### config.mk
export PLATFORM = ihp-sg13g2
export DESIGN_NAME = instr_fetch
export DESIGN_NICKNAME = d
export VERILOG_FILES = /design/src/rtl/instr_fetch.sv
export SDC_FILE = /design/constraint.sdc
export NUM_CORES = 1
export LEC_CHECK = 0
export BUFFER_PORTS_ARGS = -buffer_cell sg13g2_buf_2
export CAP_MARGIN = 30
export CELL_PAD_IN_SITES_DETAIL_PLACEMENT = 0
export CELL_PAD_IN_SITES_GLOBAL_PLACEMENT = 1
export CORE_MARGIN = 24
export CORE_UTILIZATION = 39
export DETAILED_ROUTE_END_ITERATION = 8
export PLACE_DENSITY_LB_ADDON = 0.1
export SYNTH_ARGS = -nofsm -noshare
export SYNTH_HDL_FRONTEND = slang
export SYNTH_SLANG_ARGS = --single-unit
### constraint.sdc
create_clock -name clk -period 1.65 [get_ports clk]
set_clock_uncertainty 0.15 [all_clocks]
set_input_delay 0.495 -clock clk [delete_from_list [all_inputs] [get_ports clk]]
set_output_delay 0.495 -clock clk [all_outputs]
set_load 0.05 [all_outputs]
### src/rtl/instr_fetch.sv
// Instruction fetch sequencer: reads 24-bit words over req/ack and issues opcode/operands with valid/ready.
// Optional FETCH_HALT_OPCODE_EN: opcode 8'hFF parks the block in HALT instead of issuing.
module instr_fetch #(
    parameter int ADDR_W = 8
) (
    input  logic              clk,
    input  logic              reset,
    input  logic              start,
    input  logic              stop,
    input  logic [ADDR_W-1:0] start_addr,
    output logic              mem_req,
    output logic [ADDR_W-1:0] mem_addr,
    input  logic              mem_ack,
    input  logic [23:0]       mem_rdata,
    output logic [7:0]        opcode,
    output logic [7:0]        operand1,
    output logic [7:0]        operand2,
    output logic              issue_valid,
    input  logic              issue_ready,
    output logic [ADDR_W-1:0] pc,
    output logic [15:0]       instr_count,
    output logic              busy,
    output logic              halted,
    output logic [1:0]        state
);

    localparam logic [1:0] IDLE  = 2'd0;
    localparam logic [1:0] REQ   = 2'd1;
    localparam logic [1:0] ISSUE = 2'd2;
    localparam logic [1:0] HALT  = 2'd3;

    // Handshake: a transfer happens on every rising edge where issue_valid and
    // issue_ready are both high; memory reads complete on the edge with mem_req and mem_ack high.
    logic [1:0] state_q;

    always_ff @(posedge clk) begin
        if (reset) begin
            state_q     <= IDLE;
            pc          <= '0;
            opcode      <= 8'h00;
            operand1    <= 8'h00;
            operand2    <= 8'h00;
            instr_count <= 16'h0000;
        end else if (stop) begin
            state_q <= IDLE;
        end else begin
            case (state_q)
                IDLE, HALT: begin
                    if (start) begin
                        pc          <= start_addr;
                        instr_count <= 16'h0000;
                        state_q     <= REQ;
                    end
                end
                REQ: begin
                    if (mem_ack) begin
                        opcode   <= mem_rdata[23:16];
                        operand1 <= mem_rdata[15:8];
                        operand2 <= mem_rdata[7:0];
`ifdef FETCH_HALT_OPCODE_EN
                        state_q  <= (mem_rdata[23:16] == 8'hFF) ? HALT : ISSUE;
`else
                        state_q  <= ISSUE;
`endif
                    end
                end
                ISSUE: begin
                    if (issue_ready) begin
                        pc <= pc + 1'b1;
                        if (instr_count != 16'hFFFF) begin
                            instr_count <= instr_count + 16'd1;
                        end
                        state_q <= REQ;
                    end
                end
                default: state_q <= IDLE;
            endcase
        end
    end

    // All outputs decode from registers only, so no input reaches an output combinationally.
    assign state       = state_q;
    assign mem_req     = (state_q == REQ);
    assign mem_addr    = pc;
    assign issue_valid = (state_q == ISSUE);
    assign busy        = (state_q == REQ) || (state_q == ISSUE);
`ifdef FETCH_HALT_OPCODE_EN
    assign halted      = (state_q == HALT);
`else
    assign halted      = 1'b0;
`endif

endmodule

# After elaboration in Yosys (flattened, before gate mapping)
# Cells that the tools add are included.
# Widths: inputs -> output; s select.
# op_classes
add_sub_neg	2
eq_ne	8
mux	11
bitwise	1
reduce_logical	9
# ops
operator	count
$mux 16	3
$pmux 16 s2	1
$add 16x1->16 const B	1
$mux 8	2
$ne 16x16->1 const B	1
$pmux 8 s2	1
$add 8x1->8 const B	1
$mux 2	3
$ne 2x1->1 const B	3
$pmux 2 s3	1
$reduce_and 3->1	2
$reduce_and 5->1	1
$eq 2x2->1 const B	2
$reduce_and 4->1	1
$reduce_or 2->1	2
$eq 2x1->1 const B	1
$logic_not 2->1	1
$ne 2x2->1 const B	1
$reduce_bool 2->1	1
$logic_or 1x1->1	1
$not 1->1	1
# word_totals
regBits	50
out_inout_bits	62
elab_cells	37

# Depth between registers and ports, before layout
# Gate-level depths: netlist of run 1.
# depth
word_depth	4
mapped_depth	8
depth_no_buf	6

# Worst setup path after synthesis of run 1
# No wires, ideal clock.
# synth_path
kind	reg-to-output
start	reg state_q[0], in the netlist state[0]
end	out busy
t_arrival_ns	1.095
slack_ns	-0.090
path_stages_with_launch	3
path_buffers	0
cell_sequence	dfrbpq_1 > nor2b_1 > nand2b_1
# synth_between
elab_chain_cells	2
elab_cells_between_ends	3
cone_classes	eq/ne (2); reduce/logical (1)
# synth_rtl
element	line	text
start: declaration	34	logic [1:0] state_q;
start signal: assignment	38	state_q <= IDLE;
start signal: assignment	45	state_q <= IDLE;
start signal: assignment	52	state_q <= REQ;
$eq 2x1->1	-	
net mem_req	11	output logic mem_req,
$logic_or 1x1->1	86	assign busy = (state_q == REQ) || (state_q == ISSUE);
end: declaration	22	output logic busy,
# The timed path passes the listed nets, and every way through them passes these cells.

# Final worst setup path of run 1
# layout_path
start	reg state_q[1], in the netlist state[1]
end	out busy
# layout_between
elab_chain_cells	2
elab_cells_between_ends	3
cone_classes	eq/ne (2); reduce/logical (1)
# layout_rtl
element	line
$eq 2x1->1 / $eq 2x2->1 (equally long branches)	86
$logic_or 1x1->1 (*)	86
# Every way passes the cells marked *; elsewhere a longest branch is shown, timed or not.

==> qor.log, run 1 <==
[power] total net switching power 0.000421 W
[sta] portion of the clock cycle consumed by the worst path in the final layout 0.932
[placement] dpl hpwl 9450 um
[sta] number of max-fanout violations in the final report 0
[setup_path] critical-path cell with the highest stage delay dfrbpq_1
[cells_and_area] total of fill cells in the finished design 714
[sta] worst hold slack 0.148 ns
[synthesis] synthesized instance count 323
[synthesis] mapped cell area 4840 um^2
[synthesis] largest area contributor in the netlist dfrbpq_1
[synthesis] number of warnings reported in the yosys synthesis log 1
[run] # Max-Cap Violations 0
[sta] Max Transition Viols Final 0
[cells_and_area] filler-free cell count of the finished design 498
[cells_and_area] number of nets in the final layout 531
[global_routing] global-route wire length before repair 18000 um
[drt] detailed-router iteration count before antenna repair 4
[power] areal power density over the cells 371 nW/um^2
[drt] Residual DRC 0
[sta] Slew headroom 0.901
[drt] total number of vias 2618
[synthesis] xor/xnor share of the synthesized area 0
[power] VDD IR-drop max 3.77 mV
[clocking] H-Tree Level Count 3
[cells_and_area] fin util 0.541
[synthesis] sequential area share after synthesis 0.506
[sta] achievable clock frequency 0.650 GHz
[sta] final count of hold timing violations 0
[outcome] run status finished clean
[power] leakage power of the design 357 nW
[placement] worst slack, placed 0.0507 ns
[floorplan] DIE HEIGHT 159 um
[setup_path] CP Capture Type output pin
[synthesis] Synth top area share 0.506
[setup_path] Max stage delay on crit path 0.23 ns
[power] internal power consumption 0.00194 W
[clocking] CTS tree done
[synthesis] Avg Inst Size Synth 15.0 um^2
[synthesis] synthesized-area fraction occupied by and/or/nand/nor cells 0.245
[placement] GPL Wtd Cong 0.538
[drt] via/cell ratio 5.26
[setup_path] arrival time of the worst setup path 0.89 ns
[clocking] clock buffer count from CTS 9
[hold_path] HP Class reg2reg
[floorplan] overall die area 25400 um^2
[cells_and_area] fraction of final layout cells sized beyond drive strength 1 0.251
[setup_path] type of the worst setup path reg2out
[sta] final period demand of the worst path 1.54 ns
[clocking] root buffer selected by CTS buf_4
[floorplan] horizontal die dimension 159 um
[clocking] CTS clock-pin slew for the worst setup and hold paths 0.05 ns
[global_routing] maximum number of pins on one net before global-route repair 9
[power] power share of the combinational group 0.084
[global_routing] initial antenna violation count 0
[sta] unrepaired setup endpoints after global routing no
[floorplan] Core Footprint 11800 um^2
[synthesis] dominant combinational cell family by area after synthesis simple AND/OR/NAND/NOR gates
[synthesis] Seq cells post-synth 50
[clocking] number of sinks on the clock net 50
[drt] routed len/inst 23.4 um
[placement] cell total after placement 481
[power] Sw Share 0.178
[sta] setup TNS 0 ns
[cells_and_area] antenna cell count 0
[power] relative contribution of the clock network to total power 0.210
[global_routing] remaining global-route overflow 0
[setup_path] Worst setup SP type flip-flop
[synthesis] unique cell type count in the Yosys netlist 30
[floorplan] count of pins on the block boundary 100
[sta] Final WS setup 0.112 ns
[clocking] insertion delay of the later-clocked pin in the worst-skew pair 0.23 ns
[cells_and_area] FF+latch area 2450 um^2
[cells_and_area] multi-input gate area in the final layout 2110 um^2
[floorplan] total number of placement rows 28
[sta] Worst-Margin Slew 0.248 ns
[setup_path] most frequent cell on the critical path buf_2
[synthesis] cell types with the largest area share after synthesis dfrbpq_1 (51%), nand2_1 (10%), a21oi_1 (8.8%)
[synthesis] multiplexer fraction of the synthesized cell area 0.0112
[setup_path] list of cells traversed by the critical path buf_2, nor2b_2, nand2b_1, buf_2
[sta] count of final setup violators 0
[cells_and_area] Area growth, synth to finish 31.8%
[drt] total wirelength of the detailed-routed design 11600 um
[power] sequential cell fraction of total power 0.706
[floorplan] TAP cells 0
[global_routing] number of global-route vias before repair 2734
[global_routing] gr usage total 0.0625
[setup_path] CP Max Fanout 6
[floorplan] starting density of the core 0.411
[setup_path] critical path data required time 1.00 ns
[clocking] CTS Buffer Depth 2
[synthesis] share of the synthesized area in compound gates (AO/OA/AOI/OAI) 0.178
[drt] DRT iter0 DRCs 119
[drt] number of routed nets with antenna violations 0
[placement] number of port buffers 98
stage by stage:
| step | power [W] | area, um^2 |
|---|---|---|
| after floorplan | 0.00181 | 5200 |
| after global placement | 0.00189 | 6190 |
| after detailed placement | 0.00189 | 6190 |
| after CTS | 0.00239 | 6370 |
| after global routing | 0.00245 | 6380 |
| final | 0.00236 | 6380 |
critical path: cells and delay by family (launching register included):
kind	cells	cell delay, ns
DFF	1	0.23
and+or+nand+nor	2	0.16
buffers and inverters	2	0.28
cell usage after synthesis (all sizes together):
library cell / count
a221oi: 4
a21o: 7
tielo: 1
or3: 1
inv: 14
nor2: 13
mux2: 3
or2: 1
a21oi: 47
nand3: 10
nand2b: 11
nand2: 69
and3: 2
dfrbpq: 50
or4: 1
nor4: 5
nor2b: 2
a22oi: 4
and2: 7
buf: 27
tiehi: 1
nand4: 8
and4: 2
o21ai: 27
nor3: 6
registers in the layout, summed over array words and instances (netlist names):
name,cells
operand2,8
opcode,8
state,2
instr_count,16
operand1,8
mem_addr,8
final timing paths:
kind / start / end / slack, ns / depth (start not counted)
worst max register to register: instr_count[4] / instr_count[14] / 0.21 / 7
worst min-delay path: opcode[5] / opcode[5] / 0.15 / 2
worst max-delay path: state[1] / busy / 0.11 / 4
worst min register to register: opcode[5] / opcode[5] / 0.15 / 2
layout make-up:
cell class,instances,area share
Multi-Input combinational cell,230,0.331
Clock buffer,10,0.0216
Sequential cell,50,0.384
Clock inverter,6,0.00512
Inverter,14,0.0122
Timing Repair Buffer,137,0.188
Tie cell,51,0.0580
power groups by stage:
stage	logic [W]	clock network [W]	registers (W)
after CTS	0.000199	0.000520	0.00167
after global routing	0.000218	0.000563	0.00167
final	0.000199	0.000497	0.00167
after detailed placement	0.000199	0	0.00169
after global placement	0.000198	0	0.00169
after floorplan	0.0000928	0	0.00172
metal layers:
layer | global-route usage | wire length, um | vias up
Metal5 | 0 | 2 | -
Metal4 | 0 | 215 | 2
Metal3 | 0.102 | 5420 | 35
Metal2 | 0.154 | 6000 | 1152
Metal1 | - | - | 1429
layout by cell type, fill, tap and decap left out, types with 4 or more instances in the layout:
cell      instances
buf_1            31
dfrbpq_1         49
nand2b_1         10
buf_2           105
a22oi_1           4
a21oi_1          47
tiehi            50
nand3_1          10
a221oi_1          4
a21o_1            7
nand4_1           8
nor2_1           13
nand2_1          69
o21ai_1          27
nor3_1            5
inv_1            19
and2_1            6
buf_4            11
cell families after synthesis:
kind of cell | Yosys count
other | 2
buffers and inverters | 41
AO/OA/AOI/OAI | 89
multiplexers | 3
flip-flops | 50
AND/OR/NAND/NOR | 138
what timing repair did:
action	4_1_cts	5_1_grt
pin swaps	0	1
resized for setup	1	1
setup buffers	0	1
setup endpoints to repair	1	5
hold buffers	0	0
(Power assumes the default switching activity.)
==> inputs of run 2 (changes only) <==
Settings changed: CAP_MARGIN 30 to default, SETUP_SLACK_MARGIN from default to 0.2.
==> run 2 against run 1 <==
  * Global-route usage up 0.10 points
  * Clock power up 1%
  * Fmax up 5.5%
  * Register-to-register slack about the same
  * First-iteration DRC count up 15%
  * Total power up 0.68%
  * Critical path type unchanged
  * Highest routed layer is now Metal4
==> qor.log, run 2 (same netlist as run 1, synthesis figures left out) <==
[outcome] run status finished clean
[cells_and_area] most frequent cells in the layout buf_2 (110), nand2_1 (68), tiehi (50), a21oi_1 (42), dfrbpq_1 (37)
[sta] portion of the clock cycle consumed by the worst path in the final layout 0.883 [-0.0489]
[sta] number of max-fanout violations in the final report 0 [unchanged]
[drt] Residual DRC 0 [unchanged]
[floorplan] Core Footprint 11800 um^2 [unchanged]
[placement] dpl hpwl 9500 um [+0.60%]
[cells_and_area] total of fill cells in the finished design 704 [-1.4%]
[power] PnR Total Power 0.00238 W [+0.68%]
[drt] detailed-router iteration count before antenna repair 4 [unchanged]
[drt] total wirelength of the detailed-routed design 12100 um [+3.9%]
[cells_and_area] Biggest register instr_count
[global_routing] maximum number of pins on one net before global-route repair 9 [unchanged]
[cells_and_area] fraction of final layout cells sized beyond drive strength 1 0.312 [+0.0609]
[cells_and_area] Area growth, synth to finish 38.0%
[floorplan] overall die area 25400 um^2 [unchanged]
[setup_path] type of the worst setup path reg2out
[placement] number of port buffers 98 [unchanged]
[setup_path] arrival time of the worst setup path 0.81 ns [-0.08 ns]
[sta] count of final setup violators 0 [unchanged]
[placement] GPL Wtd Cong 0.530 [-1.5%]
[sta] setup TNS 0 ns [unchanged]
[cells_and_area] number of nets in the final layout 546 [+2.8%]
[clocking] CTS tree done
[clocking] number of sinks on the clock net 50 [unchanged]
[global_routing] global-route wire length before repair 18400 um [+2.5%]
[clocking] CTS clock-pin slew for the worst setup and hold paths 0.05 ns [about the same]
[floorplan] total number of placement rows 28 [unchanged]
[power] total net switching power 0.000429 W [+1.8%]
[floorplan] starting density of the core 0.411 [unchanged]
[clocking] clock buffer count from CTS 9 [unchanged]
[drt] total number of vias 2676 [+2.2%]
[global_routing] initial antenna violation count 0 [unchanged]
[drt] routed len/inst 23.6 um [+0.90%]
[sta] Worst-Margin Slew 0.210 ns [-0.0381 ns]
[floorplan] count of pins on the block boundary 100 [unchanged]
[power] relative contribution of the clock network to total power 0.211 [about the same]
[drt] via/cell ratio 5.22 [-0.77%]
[power] areal power density over the cells 357 nW/um^2 [-3.8%]
[sta] unrepaired setup endpoints after global routing yes
[sta] Slew headroom 0.916 [+0.0152]
[placement] worst slack, placed 0.0587 ns [+0.00802 ns]
[sta] final period demand of the worst path 1.46 ns [-0.0807 ns]
[power] Sw Share 0.180 [+0.00201]
[drt] number of routed nets with antenna violations 0 [unchanged]
[setup_path] CP Max Fanout 3 [-3]
[sta] achievable clock frequency 0.686 GHz [+5.5%]
[clocking] insertion delay of the later-clocked pin in the worst-skew pair 0.23 ns [about the same]
[sta] final count of hold timing violations 0 [unchanged]
[power] sequential cell fraction of total power 0.701 [-0.005]
[drt] DRT iter0 DRCs 137 [+15%]
[setup_path] Worst setup SP type flip-flop
[power] leakage power of the design 345 nW [-3.2%]
[floorplan] TAP cells 0 [unchanged]
[cells_and_area] Largest register FFs 16 [unchanged]
[global_routing] gr usage total 0.0635 [+0.000996]
[floorplan] DIE HEIGHT 159 um [unchanged]
[cells_and_area] antenna cell count 0 [unchanged]
[run] # Max-Cap Violations 0 [unchanged]
[global_routing] number of global-route vias before repair 2742 [+0.29%]
[sta] Final WS setup 0.193 ns [+0.0807 ns]
[global_routing] remaining global-route overflow 0 [unchanged]
[power] internal power consumption 0.00195 W [+0.43%]
[power] power share of the combinational group 0.088 [+0.004]
[cells_and_area] commonest non-fill, non-tap cell in the layout buf_2
[hold_path] HP Class reg2reg
[setup_path] CP Capture Type output pin
[clocking] root buffer selected by CTS buf_4
[power] VDD IR-drop max 7.06 mV [+87%]
[clocking] H-Tree Level Count 3 [unchanged]
[floorplan] horizontal die dimension 159 um [unchanged]
[sta] Max Transition Viols Final 0 [unchanged]
[setup_path] critical path data required time 1.00 ns [about the same]
[clocking] CTS Buffer Depth 2 [unchanged]
run 2: power groups by stage:
stage          registers [W]  logic [W]  clock network [W]
2_1_floorplan        0.00172  0.0000965                  0
3_3_place_gp         0.00169   0.000197                  0
3_5_place_dp         0.00169   0.000198                  0
4_1_cts              0.00167   0.000205           0.000524
5_1_grt              0.00167   0.000230           0.000571
6_report             0.00167   0.000210           0.000502
run 2: worst paths after layout:
path                        from              end  slack [ns]  depth (start not counted)
setup reg to reg  instr_count[2]  instr_count[15]        0.21                          6
hold / removal         opcode[5]        opcode[5]        0.15                          2
setup / recovery        state[0]             busy        0.19                          4
hold reg to reg        opcode[5]        opcode[5]        0.15                          2
run 2: through the flow:
stage	hold WS, ns	utilization	instances	cell area (um^2)
floorplan	0.226	-	372	5280
global placement	0.135	0.524	476	6180
detailed placement	0.139	0.524	476	6180
CTS	0.154	0.548	498	6460
global route	0.170	0.567	513	6680
finish	0.150	0.567	513	6680
run 2: repair_timing:
action	4_1_cts	5_1_grt
hold buffers	0	0
pin swaps	1	11
setup endpoints to repair	5	23
setup buffers	6	15
resized for setup	13	22
run 2: layout make-up:
cell class	count	area, um^2	area share
repair buffers	152	1410	0.212
multi-input cells	230	2170	0.325
inverters	14	81.6	0.0122
clock buffers	10	138	0.0207
tie cells	51	370	0.0554
flip-flops and latches	50	2470	0.370
clock inverters	6	32.7	0.00489
run 2: metal layers:
| layer | vias up | GRT usage | wire length [um] | share of wire |
|---|---|---|---|---|
| Metal1 | 1463 | - | - | - |
| Metal3 | 40 | 0.0995 | 5200 | 0.43 |
| Metal2 | 1173 | 0.160 | 6640 | 0.55 |
| Metal4 | 0 | 0.00158 | 254 | 0.021 |
| Metal5 | - | 0 | 0 | 0 |
run 2: critical path: stages (launching register included):
cell and delay, ns:
dfrbpq_2 0.21, buf_8 0.08, nor2b_2 0.10, nand2b_1 0.09
buf_8 0.09
==> inputs of run 3 (changes only) <==
Settings changed: CORE_ASPECT_RATIO from default to 1.5, CORE_UTILIZATION 39 to 42.
Clock period 1.65 ns to 1.8 ns, I/O delays scaled along.
==> run 3 against run 2 <==
  * Clock power decreased by 11%
  * Register-to-register slack improved by 0.08 ns
  * Sequential power down 8%
  * Non-clock buffer count down 13
  * Cell count shrank 2.5%
  * Wire length fell by 1.3%
  * Count of clock-buffer cells in the layout did not move
  * First-iteration DRC count is 2.9% higher
  * Final area down 4.2%
  * Sequential share of layout area increased by 1.3 points
  * Die area is 4.2% lower
  * Via count fell by 1.5%
  * Critical path type is now reg2reg
  * Largest cell class unchanged
==> qor.log, run 3 (same netlist as run 1, synthesis figures left out) <==
[drt] total wirelength of the detailed-routed design 11900 um [-1.3%]
[hold_path] HP Class reg2reg
[setup_path] arrival time of the worst setup path 1.46 ns [+0.65 ns]
[cells_and_area] Biggest register instr_count
[floorplan] TAP cells 0 [unchanged]
[placement] GPL Wtd Cong 0.514 [-2.9%]
[drt] number of routed nets with antenna violations 0 [unchanged]
[drt] routed len/inst 23.9 um [+1.2%]
[sta] final count of hold timing violations 0 [unchanged]
[drt] DRT iter0 DRCs 141 [+2.9%]
[drt] Residual DRC 0 [unchanged]
[setup_path] critical path data required time 1.76 ns [+0.76 ns]
[sta] Final WS setup 0.294 ns [+0.101 ns]
[sta] number of max-fanout violations in the final report 0 [unchanged]
[cells_and_area] fraction of final layout cells sized beyond drive strength 1 0.252 [-0.0599]
[sta] portion of the clock cycle consumed by the worst path in the final layout 0.837
[placement] dpl hpwl 9790 um [+3.1%]
[sta] Max Transition Viols Final 0 [unchanged]
[sta] setup TNS 0 ns [unchanged]
[global_routing] maximum number of pins on one net before global-route repair 9 [unchanged]
[drt] total number of vias 2637 [-1.5%]
[floorplan] starting density of the core 0.431 [+0.0204]
[sta] count of final setup violators 0 [unchanged]
[clocking] number of sinks on the clock net 50 [unchanged]
[outcome] run status finished clean
[power] areal power density over the cells 338 nW/um^2 [-5.3%]
[global_routing] global-route wire length before repair 18000 um [-2.3%]
[global_routing] number of global-route vias before repair 2633 [-4.0%]
[power] VDD IR-drop max 3.98 mV [-44%]
[floorplan] total number of placement rows 34 [+21%]
[cells_and_area] Area growth, synth to finish 32.2%
[clocking] H-Tree Level Count 3 [unchanged]
[clocking] CTS hold repair buffers 0 [unchanged]
[sta] worst hold slack 0.149 ns [-0.00109 ns]
[global_routing] initial antenna violation count 0 [unchanged]
[power] leakage power of the design 322 nW [-6.9%]
[clocking] CTS tree done
[cells_and_area] FF+latch area 2450 um^2 [-0.73%]
[setup_path] Worst setup SP type flip-flop
[sta] final period demand of the worst path 1.51 ns
[placement] number of port buffers 98 [unchanged]
[setup_path] r2r startpoint instr_count[4]
[drt] via/cell ratio 5.27 [+1.1%]
[clocking] root buffer selected by CTS buf_4
[cells_and_area] antenna cell count 0 [unchanged]
[clocking] CTS clock-pin slew for the worst setup and hold paths 0.05 ns [about the same]
[run] # Max-Cap Violations 0 [unchanged]
[floorplan] Core Footprint 11200 um^2 [-4.7%]
[cells_and_area] Largest register FFs 16 [unchanged]
[sta] unrepaired setup endpoints after global routing yes
[floorplan] DIE HEIGHT 179 um [+13%]
[floorplan] overall die area 24300 um^2 [-4.2%]
[cells_and_area] number of nets in the final layout 533 [-2.4%]
[floorplan] horizontal die dimension 136 um [-15%]
[setup_path] R2R Setup Slk 0.29 ns [+0.08 ns]
[floorplan] count of pins on the block boundary 100 [unchanged]
[setup_path] CP Max Fanout 7 [+4]
[clocking] CTS Buffer Depth 2 [unchanged]
[cells_and_area] summed area of non-filler cells in the final layout 6400 um^2 [-4.2%]
[cells_and_area] commonest non-fill, non-tap cell in the layout buf_2
[setup_path] type of the worst setup path reg2reg
[placement] cell total after placement 472 [-0.84%]
[hold_path] HP Start operand1[5]
[placement] DP Area 6110 um^2 [-1.1%]
[sta] achievable clock frequency 0.664 GHz
[clocking] insertion delay of the later-clocked pin in the worst-skew pair 0.23 ns [about the same]
[global_routing] gr usage total 0.0677 [+0.00416]
[cells_and_area] total of fill cells in the finished design 677 [-3.8%]
[cells_and_area] filler-free cell count of the finished design 500 [-2.5%]
[sta] Slew headroom 0.904 [-0.0128]
[global_routing] remaining global-route overflow 0 [unchanged]
[drt] detailed-router iteration count before antenna repair 4 [unchanged]
[setup_path] startpoint of the most critical setup path instr_count[4]
[clocking] clock buffer count from CTS 9 [unchanged]
[cells_and_area] multi-input gate area in the final layout 2110 um^2 [-2.7%]
[setup_path] CP Capture Type flip-flop
[placement] worst slack, placed 0.0693 ns [+0.0106 ns]
[sta] Worst-Margin Slew 0.242 ns [+0.0320 ns]
[cells_and_area] most frequent cells in the layout buf_2 (104), nand2_1 (69), tiehi (50), a21oi_1 (47), dfrbpq_1 (47)
-- run 3: cell count changes in the layout (fill, tap and decap cells not counted), moves of 5 or more --
cell,previous run,this run
buf_8,5,0
a21oi_1,42,47
a21oi_2,5,0
dfrbpq_2,13,3
dfrbpq_1,37,47
buf_2,110,104
-- run 3: power breakdown --
part	internal (W)	switching [W]	total [W]
clock network	0.000201	0.000246	0.000447
registers	0.00152	0.0000106	0.00153
logic	0.0000620	0.000122	0.000184
total	0.00178	0.000379	0.00216
-- run 3: routing by layer --
layer,part of all wire,global-route usage,vias up,routed length [um]
Metal5,0,0,-,0
Metal4,0.020,0.000957,0,244
Metal3,0.39,0.0909,43,4610
Metal2,0.59,0.191,1159,7080
Metal1,-,-,1435,-
-- run 3: final cells by class --
| cell class | count | share of cell area |
|---|---|---|
| Sequential cell | 50 | 0.384 |
| Multi-Input combinational cell | 230 | 0.330 |
| Timing Repair Buffer | 139 | 0.190 |
| Tie cell | 51 | 0.0579 |
| Clock buffer | 10 | 0.0216 |
| Inverter | 14 | 0.0122 |
| Clock inverter | 6 | 0.00511 |
-- run 3: timing repair --
item,4_1_cts,5_1_grt
resized for setup,2,5
hold endpoints to repair,0,0
pin swaps,0,2
setup endpoints to repair,2,14
setup buffers,7,5
-- run 3: critical path, cell delays in order, from the launching register on --
cell      delay (ns)
dfrbpq_1        0.24
nand4_1         0.13
buf_2           0.12
nor4_1          0.19
a221oi_1        0.17
buf_2           0.16
a21o_1          0.12
o21ai_1         0.09
-- run 3: metrics by stage --
step	power, W	utilization
finish	0.00216	0.570
global placement	0.00173	0.544
detailed placement	0.00173	0.544
global route	0.00224	0.570
floorplan	0.00166	-
CTS	0.00218	0.565
-- run 3: path summary, 6_finish.rpt --
| check | cells after the start | to |
|---|---|---|
| worst min-delay path | 2 | operand1[5] |
| worst max-delay path | 7 | instr_count[10] |
| worst max register to register | 7 | instr_count[10] |
| worst min register to register | 2 | operand1[5] |
